### config.mk
export PLATFORM = asap7
export DESIGN_NAME = spi_frame_scheduler
export DESIGN_NICKNAME = d
export VERILOG_FILES = /design/src/rtl/spi_frame_scheduler.sv
export SDC_FILE = /design/constraint.sdc
export NUM_CORES = 1
export LEC_CHECK = 0
export ABC_AREA = 1
export BUFFER_PORTS_ARGS = -buffer_cell BUFx2_ASAP7_75t_R
export CAP_MARGIN = 15
export CELL_PAD_IN_SITES_DETAIL_PLACEMENT = 1
export CELL_PAD_IN_SITES_GLOBAL_PLACEMENT = 2
export CORE_MARGIN = 0.5
export CORE_UTILIZATION = 38
export CORNER = WC
export CTS_CLUSTER_DIAMETER = 15
export DETAILED_ROUTE_END_ITERATION = 12
export MAX_ROUTING_LAYER = M5
export PLACE_DENSITY = 0.93
export SETUP_SLACK_MARGIN = 20.0
export SYNTH_ARGS = -nofsm -noshare
export SYNTH_HDL_FRONTEND = slang
export SYNTH_SLANG_ARGS = --single-unit
### constraint.sdc
# times in ps, capacitances in fF
create_clock -name clk -period 875 [get_ports clk]
set_input_delay 43.75 -clock clk [delete_from_list [all_inputs] [get_ports clk]]
set_output_delay 43.75 -clock clk [all_outputs]
set_load 1 [all_outputs]
### src/rtl/spi_frame_scheduler.sv
// spi_frame_scheduler
//   Round-robin scheduler sharing one spi_master byte interface between
//   NUM_REQ requesters. Each granted request becomes a 6-byte write frame
//   (SYNC_BYTE, address, data LSB first). The 4 bytes received during the
//   data phase are returned to the owner as a 32-bit response word.
//
//   Optional macro SPI_SCHED_TIMEOUT_EN: builds a per-byte watchdog that
//   aborts a stalled frame after TIMEOUT_CYCLES and flags rsp_err. Without
//   it, XFER waits indefinitely and rsp_err is tied low.
//
// Ports:
//   clk, rst        system clock, synchronous active-high reset
//   req_valid/ready request handshake, one bit per requester (ready = pulse)
//   req_addr/data   per-requester frame address (8b) and data (32b), packed
//   rsp_valid       one-cycle pulse to the frame owner
//   rsp_data/err    received word / watchdog abort flag, qualified by rsp_valid
//   busy            high from grant until the end of the inter-frame gap
//   grant_id        current or last granted requester
//   spi_m_*         byte interface to spi_master (ready/tx out, valid/rx in)
module spi_frame_scheduler #(
  parameter int unsigned NUM_REQ        = 2,
  parameter logic [7:0]  SYNC_BYTE      = 8'h5A,
  parameter int unsigned GAP_CYCLES     = 4,
  parameter int unsigned TIMEOUT_CYCLES = 65535
) (
  input  logic                                       clk,
  input  logic                                       rst,
  input  logic [NUM_REQ-1:0]                         req_valid,
  output logic [NUM_REQ-1:0]                         req_ready,
  input  logic [8*NUM_REQ-1:0]                       req_addr,
  input  logic [32*NUM_REQ-1:0]                      req_data,
  output logic [NUM_REQ-1:0]                         rsp_valid,
  output logic [31:0]                                rsp_data,
  output logic                                       rsp_err,
  output logic                                       busy,
  output logic [(NUM_REQ > 1 ? $clog2(NUM_REQ) : 1)-1:0] grant_id,
  output logic                                       spi_m_ready,
  output logic [7:0]                                 spi_m_tx_data,
  input  logic                                       spi_m_valid,
  input  logic [7:0]                                 spi_m_rx_data
);

  localparam int unsigned GW       = (NUM_REQ > 1) ? $clog2(NUM_REQ) : 1;
  localparam logic [15:0] GAP_LAST = (GAP_CYCLES > 0) ? 16'(GAP_CYCLES - 1) : '0;

  if (NUM_REQ < 1 || NUM_REQ > 8 || TIMEOUT_CYCLES < 1 || TIMEOUT_CYCLES > 65536) begin : g_bad_cfg
    $error("spi_frame_scheduler: unsupported parameter value");
  end

  typedef enum logic [1:0] {IDLE, SETUP, XFER, GAP} state_t;

  state_t              state;
  logic [GW-1:0]       rr_ptr;
  logic [NUM_REQ-1:0]  grant_oh;
  logic [2:0]          byte_idx;
  logic [7:0]          addr_q;
  logic [31:0]         data_q;
  logic [15:0]         gap_cnt;

  logic [7:0]          addr_arr [NUM_REQ];
  logic [31:0]         data_arr [NUM_REQ];

  for (genvar k = 0; k < NUM_REQ; k++) begin : g_unpack
    assign addr_arr[k] = req_addr[8*k +: 8];
    assign data_arr[k] = req_data[32*k +: 32];
  end

  // Round-robin search: first pending requester after rr_ptr, with wrap.
  logic               any_req;
  logic [GW-1:0]      pick;
  logic [GW-1:0]      cand;
  logic [NUM_REQ-1:0] pick_oh;

  always_comb begin
    any_req = 1'b0;
    pick    = '0;
    cand    = '0;
    pick_oh = '0;
    for (int unsigned i = 1; i <= NUM_REQ; i++) begin
      cand = GW'((32'(rr_ptr) + i) % NUM_REQ);
      if (!any_req && req_valid[cand]) begin
        any_req       = 1'b1;
        pick          = cand;
        pick_oh[cand] = 1'b1;
      end
    end
  end

  function automatic logic [7:0] frame_byte(input logic [2:0] idx,
                                            input logic [7:0] a,
                                            input logic [31:0] d);
    case (idx)
      3'd0:    frame_byte = SYNC_BYTE;
      3'd1:    frame_byte = a;
      3'd2:    frame_byte = d[7:0];
      3'd3:    frame_byte = d[15:8];
      3'd4:    frame_byte = d[23:16];
      default: frame_byte = d[31:24];
    endcase
  endfunction

`ifdef SPI_SCHED_TIMEOUT_EN
  localparam logic [15:0] WD_LAST = 16'(TIMEOUT_CYCLES - 1);
  logic [15:0] wd_cnt;
  logic        err_q;
  assign rsp_err = err_q;
`else
  assign rsp_err = 1'b0;
`endif

  always_ff @(posedge clk) begin
    if (rst) begin
      state         <= IDLE;
      rr_ptr        <= GW'(NUM_REQ - 1);
      grant_oh      <= '0;
      byte_idx      <= '0;
      addr_q        <= '0;
      data_q        <= '0;
      gap_cnt       <= '0;
      req_ready     <= '0;
      rsp_valid     <= '0;
      rsp_data      <= '0;
      busy          <= 1'b0;
      grant_id      <= '0;
      spi_m_ready   <= 1'b0;
      spi_m_tx_data <= '0;
`ifdef SPI_SCHED_TIMEOUT_EN
      wd_cnt        <= '0;
      err_q         <= 1'b0;
`endif
    end else begin
      req_ready <= '0;
      rsp_valid <= '0;
      case (state)
        IDLE: begin
          if (any_req) begin
            req_ready     <= pick_oh;
            grant_oh      <= pick_oh;
            grant_id      <= pick;
            rr_ptr        <= pick;
            addr_q        <= addr_arr[pick];
            data_q        <= data_arr[pick];
            byte_idx      <= '0;
            busy          <= 1'b1;
            rsp_data      <= '0;
            spi_m_tx_data <= SYNC_BYTE;
`ifdef SPI_SCHED_TIMEOUT_EN
            err_q         <= 1'b0;
`endif
            state         <= SETUP;
          end
        end

        // tx byte is already loaded; open the handshake next cycle.
        SETUP: begin
          spi_m_ready <= 1'b1;
`ifdef SPI_SCHED_TIMEOUT_EN
          wd_cnt      <= '0;
`endif
          state       <= XFER;
        end

        XFER: begin
          if (spi_m_valid && spi_m_ready) begin
            spi_m_ready <= 1'b0;
            case (byte_idx)
              3'd2:    rsp_data[7:0]   <= spi_m_rx_data;
              3'd3:    rsp_data[15:8]  <= spi_m_rx_data;
              3'd4:    rsp_data[23:16] <= spi_m_rx_data;
              3'd5:    rsp_data[31:24] <= spi_m_rx_data;
              default: ;
            endcase
            if (byte_idx == 3'd5) begin
              rsp_valid <= grant_oh;
              gap_cnt   <= '0;
              if (GAP_CYCLES == 0) begin
                busy  <= 1'b0;
                state <= IDLE;
              end else begin
                state <= GAP;
              end
            end else begin
              byte_idx      <= byte_idx + 3'd1;
              spi_m_tx_data <= frame_byte(byte_idx + 3'd1, addr_q, data_q);
              state         <= SETUP;
            end
          end
`ifdef SPI_SCHED_TIMEOUT_EN
          else if (wd_cnt == WD_LAST) begin
            spi_m_ready <= 1'b0;
            rsp_valid   <= grant_oh;
            err_q       <= 1'b1;
            gap_cnt     <= '0;
            if (GAP_CYCLES == 0) begin
              busy  <= 1'b0;
              state <= IDLE;
            end else begin
              state <= GAP;
            end
          end else begin
            wd_cnt <= wd_cnt + 16'd1;
          end
`endif
        end

        GAP: begin
          if (gap_cnt == GAP_LAST) begin
            busy  <= 1'b0;
            state <= IDLE;
          end else begin
            gap_cnt <= gap_cnt + 16'd1;
          end
        end

        default: state <= IDLE;
      endcase
    end
  end

endmodule

==> results of run 1 <==
-- where the power goes --
part	switching, mW	internal [mW]
clock network	0.0424	0.0320
registers	0.00937	0.139
logic	0.0460	0.0478
total	0.0977	0.219
-- per-layer routing --
layer	routed length, µm	GRT usage, %
M2	798	20.6
M3	895	17.1
M4	109	1.99
M5	60	2.54
M6	0	-
M7	0	-
-- worst paths after layout --
kind	from	slack, ps	to
max	byte_idx[2]$_SDFFE_PP0P_	278	gap_cnt[0]$_SDFFE_PP0P_
min	spi_m_rx_data[7]	8	rsp_data[15]$_SDFFE_PP0P_
max reg2reg	byte_idx[2]$_SDFFE_PP0P_	278	gap_cnt[0]$_SDFFE_PP0P_
min reg2reg	rsp_data[8]$_SDFFE_PP0P_	79	rsp_data[8]$_SDFFE_PP0P_
-- worst max-delay path, stage by stage (launching register included) --
cell and delay (ps):
DFFHQNx1 132, INVx1 109, NAND3x1 87, NOR3x2 59
AOI21x1 113, NOR2x1 48, NOR2x1 22
-- cell usage in the layout, fill, tap and decap left out, drive strengths merged --
| cell type | instances |
|---|---|
| NAND2 | 75 |
| BUF | 179 |
| OA21 | 55 |
| NAND3 | 9 |
| AND2 | 50 |
| OR3 | 15 |
| AO22 | 4 |
| AOI21 | 67 |
| NOR3 | 2 |
| AND4 | 5 |
| TIELO | 1 |
| DFFHQN | 110 |
| OAI21 | 24 |
| OA211 | 19 |
| INV | 106 |
| AOI211 | 2 |
| OR4 | 7 |
| NOR2 | 50 |
| AND3 | 21 |
| XOR2 | 4 |
| CKINVDC | 2 |
| AO21 | 75 |
-- registers in the layout, summed over array words and instances, names as in the netlist, 3 cells and up --
| signal | cells |
|---|---|
| data_q | 32 |
| rsp_data | 32 |
| gap_cnt | 16 |
| addr_q | 8 |
| spi_m_tx_data | 8 |
| byte_idx | 3 |
-- kinds of logic after synthesis --
| family | Yosys count |
|---|---|
| buffers and inverters | 168 |
| XOR/XNOR | 4 |
| AO/OA/AOI/OAI | 246 |
| other | 1 |
| flip-flops | 110 |
| AND/OR/NAND/NOR | 234 |
-- metrics by stage --
stage,setup slack (ps),cell area [µm²]
after detailed placement,283,99.1
final,278,103
after floorplan,463,90.4
after global placement,295,99.1
after global routing,236,103
after CTS,273,103
-- cell type report --
cell class                 count  area, µm²  area share (%)
clock buffer                  12       1.68            1.62
tie                            1     0.0437          0.0423
clock inverter                 4      0.860           0.833
sequential                   110       32.1            31.0
timing repair buffer         167       12.2            11.8
multi-input combinational    484       48.4            46.9
tap                          112       3.27            3.16
inverter                     104       4.77            4.61
-- what timing repair did --
item	in CTS	in global routing
resized for setup	0	0
hold buffers	23	0
endpoints found under the hold margin	23	0
==> impl_results.md, run 1 <==
* Post-DP HPWL at 1380 µm
* WS Path Type: reg2reg
* Max-slew violation count at 0
* FP Rows at 56
* Fin cells at 994
* Routed wire length at 1860 µm
* Crit path required time at approximately 950 ps
* Global route overflow at 0
* TritonCTS clock tree: built
* Pleak at about 1200 nW
* Flops & latches, synth at 110
* Ys async rst share at 0%
* Area of the core at approximately 230 µm²
* XOR/XNOR Fraction of Synth Area at less than 1%
* Total chip power at 0.318 mW
* Seq/Total Area, Yosys at around 35%
* DRC viols at 0
* Largest net degree at the start of global routing at 55
* Clock Tree Buf Depth at 2
* Drt first pass iters at 3
* GRT Total Usage at roughly 11%
* Min Tclk post-route at 597 ps
* Die area at 270 µm²
* Share of layout cells above drive strength 1 at 37.0%
* Max Cap Viol at 0
* TritonCTS Buffers at 9
* Hold depth at 4
* H-tree depth at 3
* Layout fillers at roughly 1600
* Hold Slack at a little under 8 ps
* Post-synthesis instance total at between 700 and 800
* Power per cell area at between 3000 and 4000 nW/µm²
* Ys flop type: DFFHQNx1
* Cell Area, Synth at around 90 µm²
* Antenna-violating nets left at 0
* # clock sinks at 110
* Outcome: complete, no violations
* Synthesized area per cell at about 0.12 µm²
* Setup-failing EPs final at 0
* Crit path DAT at 676 ps
* TNS Setup at 0 ps
* Setup Skew at around 9.5 ps
* Crit path max fanout at 18
* Main combinational cell family by area after synthesis: compound AO/OA/AOI/OAI gates
* Complex-gate fraction of the synthesized area at 28.6%
* RSZ-0062 raised after global routing: no
* I/O Pins at 141
* Diode count at 0
* Clock transition at path regs at 51 ps
* Most common cell in the synthesized netlist: DFFHQNx1
* Worst setup EP type: register
* Fin util at 44.6%
* Synth cell types at 31
* Period Utilization, post-route at approximately two thirds
* Setup Fix Bufs, Post-CTS at 0
* Gpl congestion at between 0.5 and 0.6
* Port bufs at 139
* Fin. Hold Viols at 0
* Worst VDD drop at between 0.9 and 1 mV
* Critical Path Source Type: register
* HP Class: in2reg
* Nets at 970
* Top cells by count, synth: DFFHQNx1, INVx1, AO21x1
* DR vias/cell at roughly 6.4
* Worst-case reg-to-reg path depth at 6
* 1st-iter DRT viols at 100
* Worst slew margin at 23.2%
* Clock Latency Late Sink at 104 ps
* Adder-cell share of the synthesized area at 0%
* Clock root buffer: BUFx4
* Pin slew with the least headroom to its limit at approximately 250 ps
* Initial core utilization at 39.0%
* Layout area overhead at 14.3%
* Placed cells at roughly 960
* WL/cell at 1.87 µm
* Yosys synthesis warning count at 1
* Simple-gate area share of the yosys netlist at 24.3%
* Post-Syn Nets at 856
* Height of the die at roughly 16 µm
* First-pass GRT wire length at 3000 µm
* Vias in the first global route at ~6400
* Die width at approximately 16 µm
* Vias at approximately 6400
* Ranking of synthesized cells by area: DFFHQNx1, AOI21x1, AO21x1
* Largest area contributor in the netlist: DFFHQNx1
* Area share of the largest cell type after synthesis at around 35%
* F_max at 1.67 GHz
Note: power is estimated with default switching activity, not from simulation.
==> run 2, diff against run 1 <==
- CORE_UTILIZATION: 38 -> 32
- PLACE_DENSITY: 0.93 -> 0.84
- clock period: 875 -> 544 ps (I/O delays scaled with it)
==> run 2 against run 1 <==
Compared with the run above:
- clock skew is 0.26 ps lower
- global-route usage is 1.2 points lower
- highest routed layer unchanged
- sequential cell count stayed put
==> impl_results.md, run 2 (synthesized netlist as in run 1, its figures left out) <==
* Post-DP HPWL at ~1400 µm
* Antenna-violating nets left at 0
* Die area at 317 µm²
* Initial core utilization at between 30% and 40%
* Clock transition at path regs at about 53 ps
* Fin util at around two fifths
* Crit path DAT at approximately 550 ps
* Layout area overhead at 22.5%
* Max-slew violation count at 0
* RSZ-0062 raised after global routing: no
* Worst reg2reg endpoint: rsp_data[3]$_SDFFE_PP0P_
* Total chip power at around 0.54 mW
* Cell area after layout at between 100 and 150 µm²
* Vias at between 6000 and 7000
* Placed cells at 977
* H-tree depth at 3
* Fin cells at 1096
* Pin slew with the least headroom to its limit at between 200 and 250 ps
* TNS Setup at 0 ps
* Critical Path Source Type: register
* DR vias/cell at 6.33
* Crit path required time at about 620 ps
* Power per cell area at about 4800 nW/µm²
* Fin. Hold Viols at 0
* Worst VDD drop at between 1.5 and 2 mV
* WL/cell at roughly 1.9 µm
* Period Utilization, post-route at between 80 and 90%
* Worst-case reg-to-reg path depth at 6
* Global route overflow at 0
* Layout fillers at 1820
* TritonCTS Buffers at 9
* Gpl congestion at ~0.57
* Max Cap Viol at 0
* # clock sinks at 110
* Vias in the first global route at around 6700
* Critical path startpoint: byte_idx[1]$_SDFFE_PP0P_
* Setup-failing EPs final at 0
* Flop2flop setup slack at 75 ps
* Most frequent cells in the layout: BUFx2, DFFHQNx1, INVx1
* Crit path top cell by count: AOI21x1
* First-pass GRT wire length at around 3200 µm
* Clock Latency Late Sink at a little over 100 ps
* Slowest stage cell, crit path: DFFHQNx1
* DRC viols at 0
* Share of layout cells above drive strength 1 at 42.8%
* GRT Total Usage at 10.1%
* Outcome: complete, no violations
* Height of the die at about 18 µm
* Crit path cell chain: INVx1 > AND3x1 > AOI21x1 > BUFx2 > AOI21x1 > OA21x2
* Largest net degree at the start of global routing at between 50 and 60
* Placed Area at approximately 100 µm²
* F_max at roughly 2.1 GHz
* Min Tclk post-route at between 400 and 500 ps
* Die width at roughly 18 µm
* Port bufs at approximately 140
* End point of the critical path: rsp_data[3]$_SDFFE_PP0P_
* Drt first pass iters at 3
* TritonCTS clock tree: built
* Area of the core at between 200 and 300 µm²
* Diode count at 0
* Worst slew margin at approximately 25%
* Top Registers: data_q (32), rsp_data (32), gap_cnt (16)
* I/O Pins at approximately 140
* Clock Tree Buf Depth at 2
* Setup Skew at 9.21 ps
* Pleak at about 1300 nW
* Crit-path max cell delay at between 100 and 150 ps
* Worst setup EP type: register
* FP Rows at 62
* Routed wire length at slightly above 2000 µm
* HP Class: in2reg
* 1st-iter DRT viols at 78
* Nets at ~1100
* Most common cell after layout, fill and taps aside: BUFx2
* WS Path Type: reg2reg
* Reg-to-reg startpoint: byte_idx[1]$_SDFFE_PP0P_
* Clock root buffer: BUFx4
* Crit path max fanout at 16
## run 2: layout make-up
cell class                 count  area (µm²)  share of cell area (%)
inverter                     104        4.77                    4.30
clock buffer                  12        1.91                    1.72
tie                            1      0.0437                  0.0395
timing repair buffer         257        19.0                    17.2
multi-input combinational    484        48.4                    43.7
tap                          124        3.62                    3.26
sequential                   110        32.1                    29.0
clock inverter                 4       0.904                   0.816
## run 2: worst min path at each step
stage	startpoint	endpoint	cells past startpoint
2_1_floorplan	req_valid[0]	req_ready[0]$_SDFF_PP0_	1
3_3_place_gp	req_valid[0]	req_ready[0]$_SDFF_PP0_	2
3_5_place_dp	req_valid[0]	req_ready[0]$_SDFF_PP0_	2
4_1_cts	req_data[2]	data_q[2]$_SDFFE_PP0P_	4
5_1_grt	req_data[31]	data_q[31]$_SDFFE_PP0P_	4
6_report	spi_m_valid	state[1]$_SDFFE_PP0P_	4
## run 2: critical path, delay by kind of cell (launching register included)
kind	cells	cell delay (ps)
AO/OA/AOI/OAI	3	96
buffers and inverters	2	120
AND/OR/NAND/NOR	1	80
flip-flops	1	145
## run 2: report_power, final
part / switching, mW / internal, mW / total, mW
registers: 0.0144 / 0.224 / 0.238
logic: 0.0797 / 0.0880 / 0.169
clock network: 0.0686 / 0.0600 / 0.129
total: 0.163 / 0.372 / 0.536
## run 2: repair_timing
action | in CTS | in global routing
hold buffers | 81 | 22
gates resized for setup | 0 | 0
hold endpoints to repair | 74 | 14
setup buffers | 0 | 0
## run 2: routing by layer
layer	routed length (µm)	vias up	global-route usage (%)	share of wire, %
M7	0	-	-	0
M6	0	0	-	0
M5	50	0	1.83	2.5
M4	97	69	1.94	4.8
M3	984	254	15.6	48
M2	899	3746	18.3	44
M1	-	2871	-	-
## run 2: through the flow
step | setup slack [ps] | hold slack (ps)
floorplan | 132 | 34.1
global placement | 88.5 | 64.7
detailed placement | 82.9 | 65.1
CTS | 76.4 | 0.0781
global route | 57.9 | 0.763
finish | 75.4 | 5.02
==> run 3, diff against run 2 <==
- BUFFER_PORTS_ARGS: -buffer_cell BUFx2_ASAP7_75t_R -> not set
- CORE_UTILIZATION: 32 -> 36
- DONT_BUFFER_PORTS: not set -> 1
==> run 3 against run 2 <==
Compared with the run above:
- die area fell by 11%
- largest cell class unchanged
- largest power group unchanged
- sequential cell count did not move
- combinational power fell by 5%
==> impl_results.md, run 3 (synthesized netlist as in run 1, its figures left out) <==
* Outcome: complete, no violations
* Period Utilization, post-route at between 80% and 90%
* End point of the critical path: data_q[0]$_SDFFE_PP0P_
* Flop2flop setup slack at ~57 ps
* Worst reg2reg endpoint: data_q[0]$_SDFFE_PP0P_
* Setup-failing EPs final at 0
* Worst slew margin at a little over two fifths
* Initial core utilization at ~37%
* H-tree depth at 3
* Die width at ~17 µm
* Port bufs at 0
* Layout fillers at 1636
* I/O Pins at about 140
* Fin. Hold Viols at 0
* Stages on the worst setup path at 9
* Crit path DAT at between 500 and 600 ps
* WL/cell at 1.97 µm
* Share of layout cells above drive strength 1 at 38.1%
* Largest net degree at the start of global routing at between 50 and 60
* Slowest stage cell, crit path: DFFHQNx1
* Diode count at 0
* Routed wire length at 2000 µm
* HP Class: in2reg
* Hold bufs inserted after CTS at about 150
* TritonCTS Buffers at 9
* DRC viols at 0
* Vias at 6638
* Worst Slack Setup Final at approximately 57 ps
* CP delay by family, top: buffers and inverters
* Worst VDD drop at roughly 1.8 mV
* DR vias/cell at 6.55
* Power per cell area at 4810 nW/µm²
* 1st-iter DRT viols at 128
* Placed Area at around 90 µm²
* Crit path required time at 626 ps
* Height of the die at approximately 17 µm
* Area of the core at ~250 µm²
* Antenna-violating nets left at 0
* Layout area overhead at 15.5%
* Min Tclk post-route at between 400 and 500 ps
* Post-DP HPWL at between 1000 and 1500 µm
* Gpl congestion at about 0.57
* Crit path top cell by count: BUFx2
* WS Path Type: reg2reg
* Clock Tree Buf Depth at 2
* Worst-case reg-to-reg path depth at 9
* RSZ-0062 raised after global routing: no
* Crit-path max cell delay at ~120 ps
* Max Cap Viol at 0
* # clock sinks at between 100 and 150
* Vias in the first global route at around 6700
* Setup Fix Bufs, Post-CTS at 0
* Hold Slack at 2.50 ps
* Setup WS pre-CTS at just over 70 ps
* Global route overflow at 0
* Drt first pass iters at 3
* Pin slew with the least headroom to its limit at ~180 ps
* Cell area after layout at between 100 and 150 µm²
* Crit path buffers/inverters at 4
* Setup Skew at 10.2 ps
* Most frequent cells in the layout: BUFx2, DFFHQNx1, INVx1
* Clock transition at path regs at between 50 and 60 ps
* Clock root buffer: BUFx4
* Reg-to-reg startpoint: state[0]$_SDFFE_PP0P_
* Nets at between 900 and 1000
* Clock Latency Late Sink at between 100 and 150 ps
* Total chip power at slightly above 0.5 mW
* TritonCTS clock tree: built
* Top Registers: data_q (32), rsp_data (32), gap_cnt (16)
* First-pass GRT wire length at between 3000 and 4000 µm
* TNS Setup at 0 ps
* FP Rows at 58
* GRT Total Usage at a little under an eighth
* F_max at just over 2 GHz
* Pleak at ~1200 nW
* Critical path startpoint: state[0]$_SDFFE_PP0P_
* Crit path cell chain: NAND2x1 > AOI21x1 > INVx3 > BUFx2 > AO21x1 > AO21x1 > BUFx2 > BUFx2 > AND2x2
* Critical Path Source Type: register
* Most common cell after layout, fill and taps aside: BUFx2
* Die area at ~280 µm²
* Worst setup EP type: register
* Crit path max fanout at 21
* Max-slew violation count at 0
[run 3: cell types whose count changed in the layout (fill, tap and decap cells not counted), sizes merged]
cell / before / now
BUF: 269 / 194
INV: 106 / 107
[run 3: cell type report]
| type | count | area, µm² | share of cell area, % |
|---|---|---|---|
| multi-input combinational | 484 | 48.4 | 46.4 |
| sequential | 110 | 32.1 | 30.7 |
| timing repair buffer | 183 | 13.6 | 13.1 |
| inverter | 104 | 4.75 | 4.55 |
| tap | 116 | 3.38 | 3.24 |
| clock buffer | 11 | 1.11 | 1.06 |
| clock inverter | 5 | 0.977 | 0.935 |
| tie | 1 | 0.0437 | 0.0419 |
[run 3: tightest hold or removal path, delay by kind of cell]
| family | cells | cell delay (ps) |
|---|---|---|
| compound gates | 2 | 53 |
| buf+inv | 1 | 26 |
| simple gates | 1 | 27 |
[run 3: power breakdown]
part / total [mW] / internal [mW] / switching [mW]
registers: 0.238 / 0.224 / 0.0145
clock network: 0.104 / 0.0336 / 0.0699
logic: 0.160 / 0.0819 / 0.0778
total: 0.503 / 0.339 / 0.162
[run 3: worst min-delay path by stage]
stage                 start                      end  slack [ps]  depth (start not counted)
4_1_cts         req_addr[2]   addr_q[2]$_SDFFE_PP0P_         0.1                          4
5_1_grt        req_data[55]  data_q[23]$_SDFFE_PP0P_          -3                          4
6_report       req_data[55]  data_q[23]$_SDFFE_PP0P_           2                          4
3_3_place_gp            rst  gap_cnt[9]$_SDFFE_PP0P_          26                          1
2_1_floorplan  req_valid[0]  req_ready[0]$_SDFF_PP0_          34                          1
3_5_place_dp            rst  gap_cnt[9]$_SDFFE_PP0P_          27                          1
[run 3: per-stage QoR]
step	util (%)	std cells
after floorplan	-	763
after global placement	36.4	830
after detailed placement	36.4	830
after CTS	41.9	1000
after global routing	42.3	1014
final	42.3	1014
[run 3: metal layers]
layer	wire length (µm)	GRT usage, %	vias up
M1	-	-	2723
M2	813	19.2	3548
M3	979	17.9	285
M4	135	2.51	82
M5	73	2.49	0
M6	0	-	0
M7	0	-	-
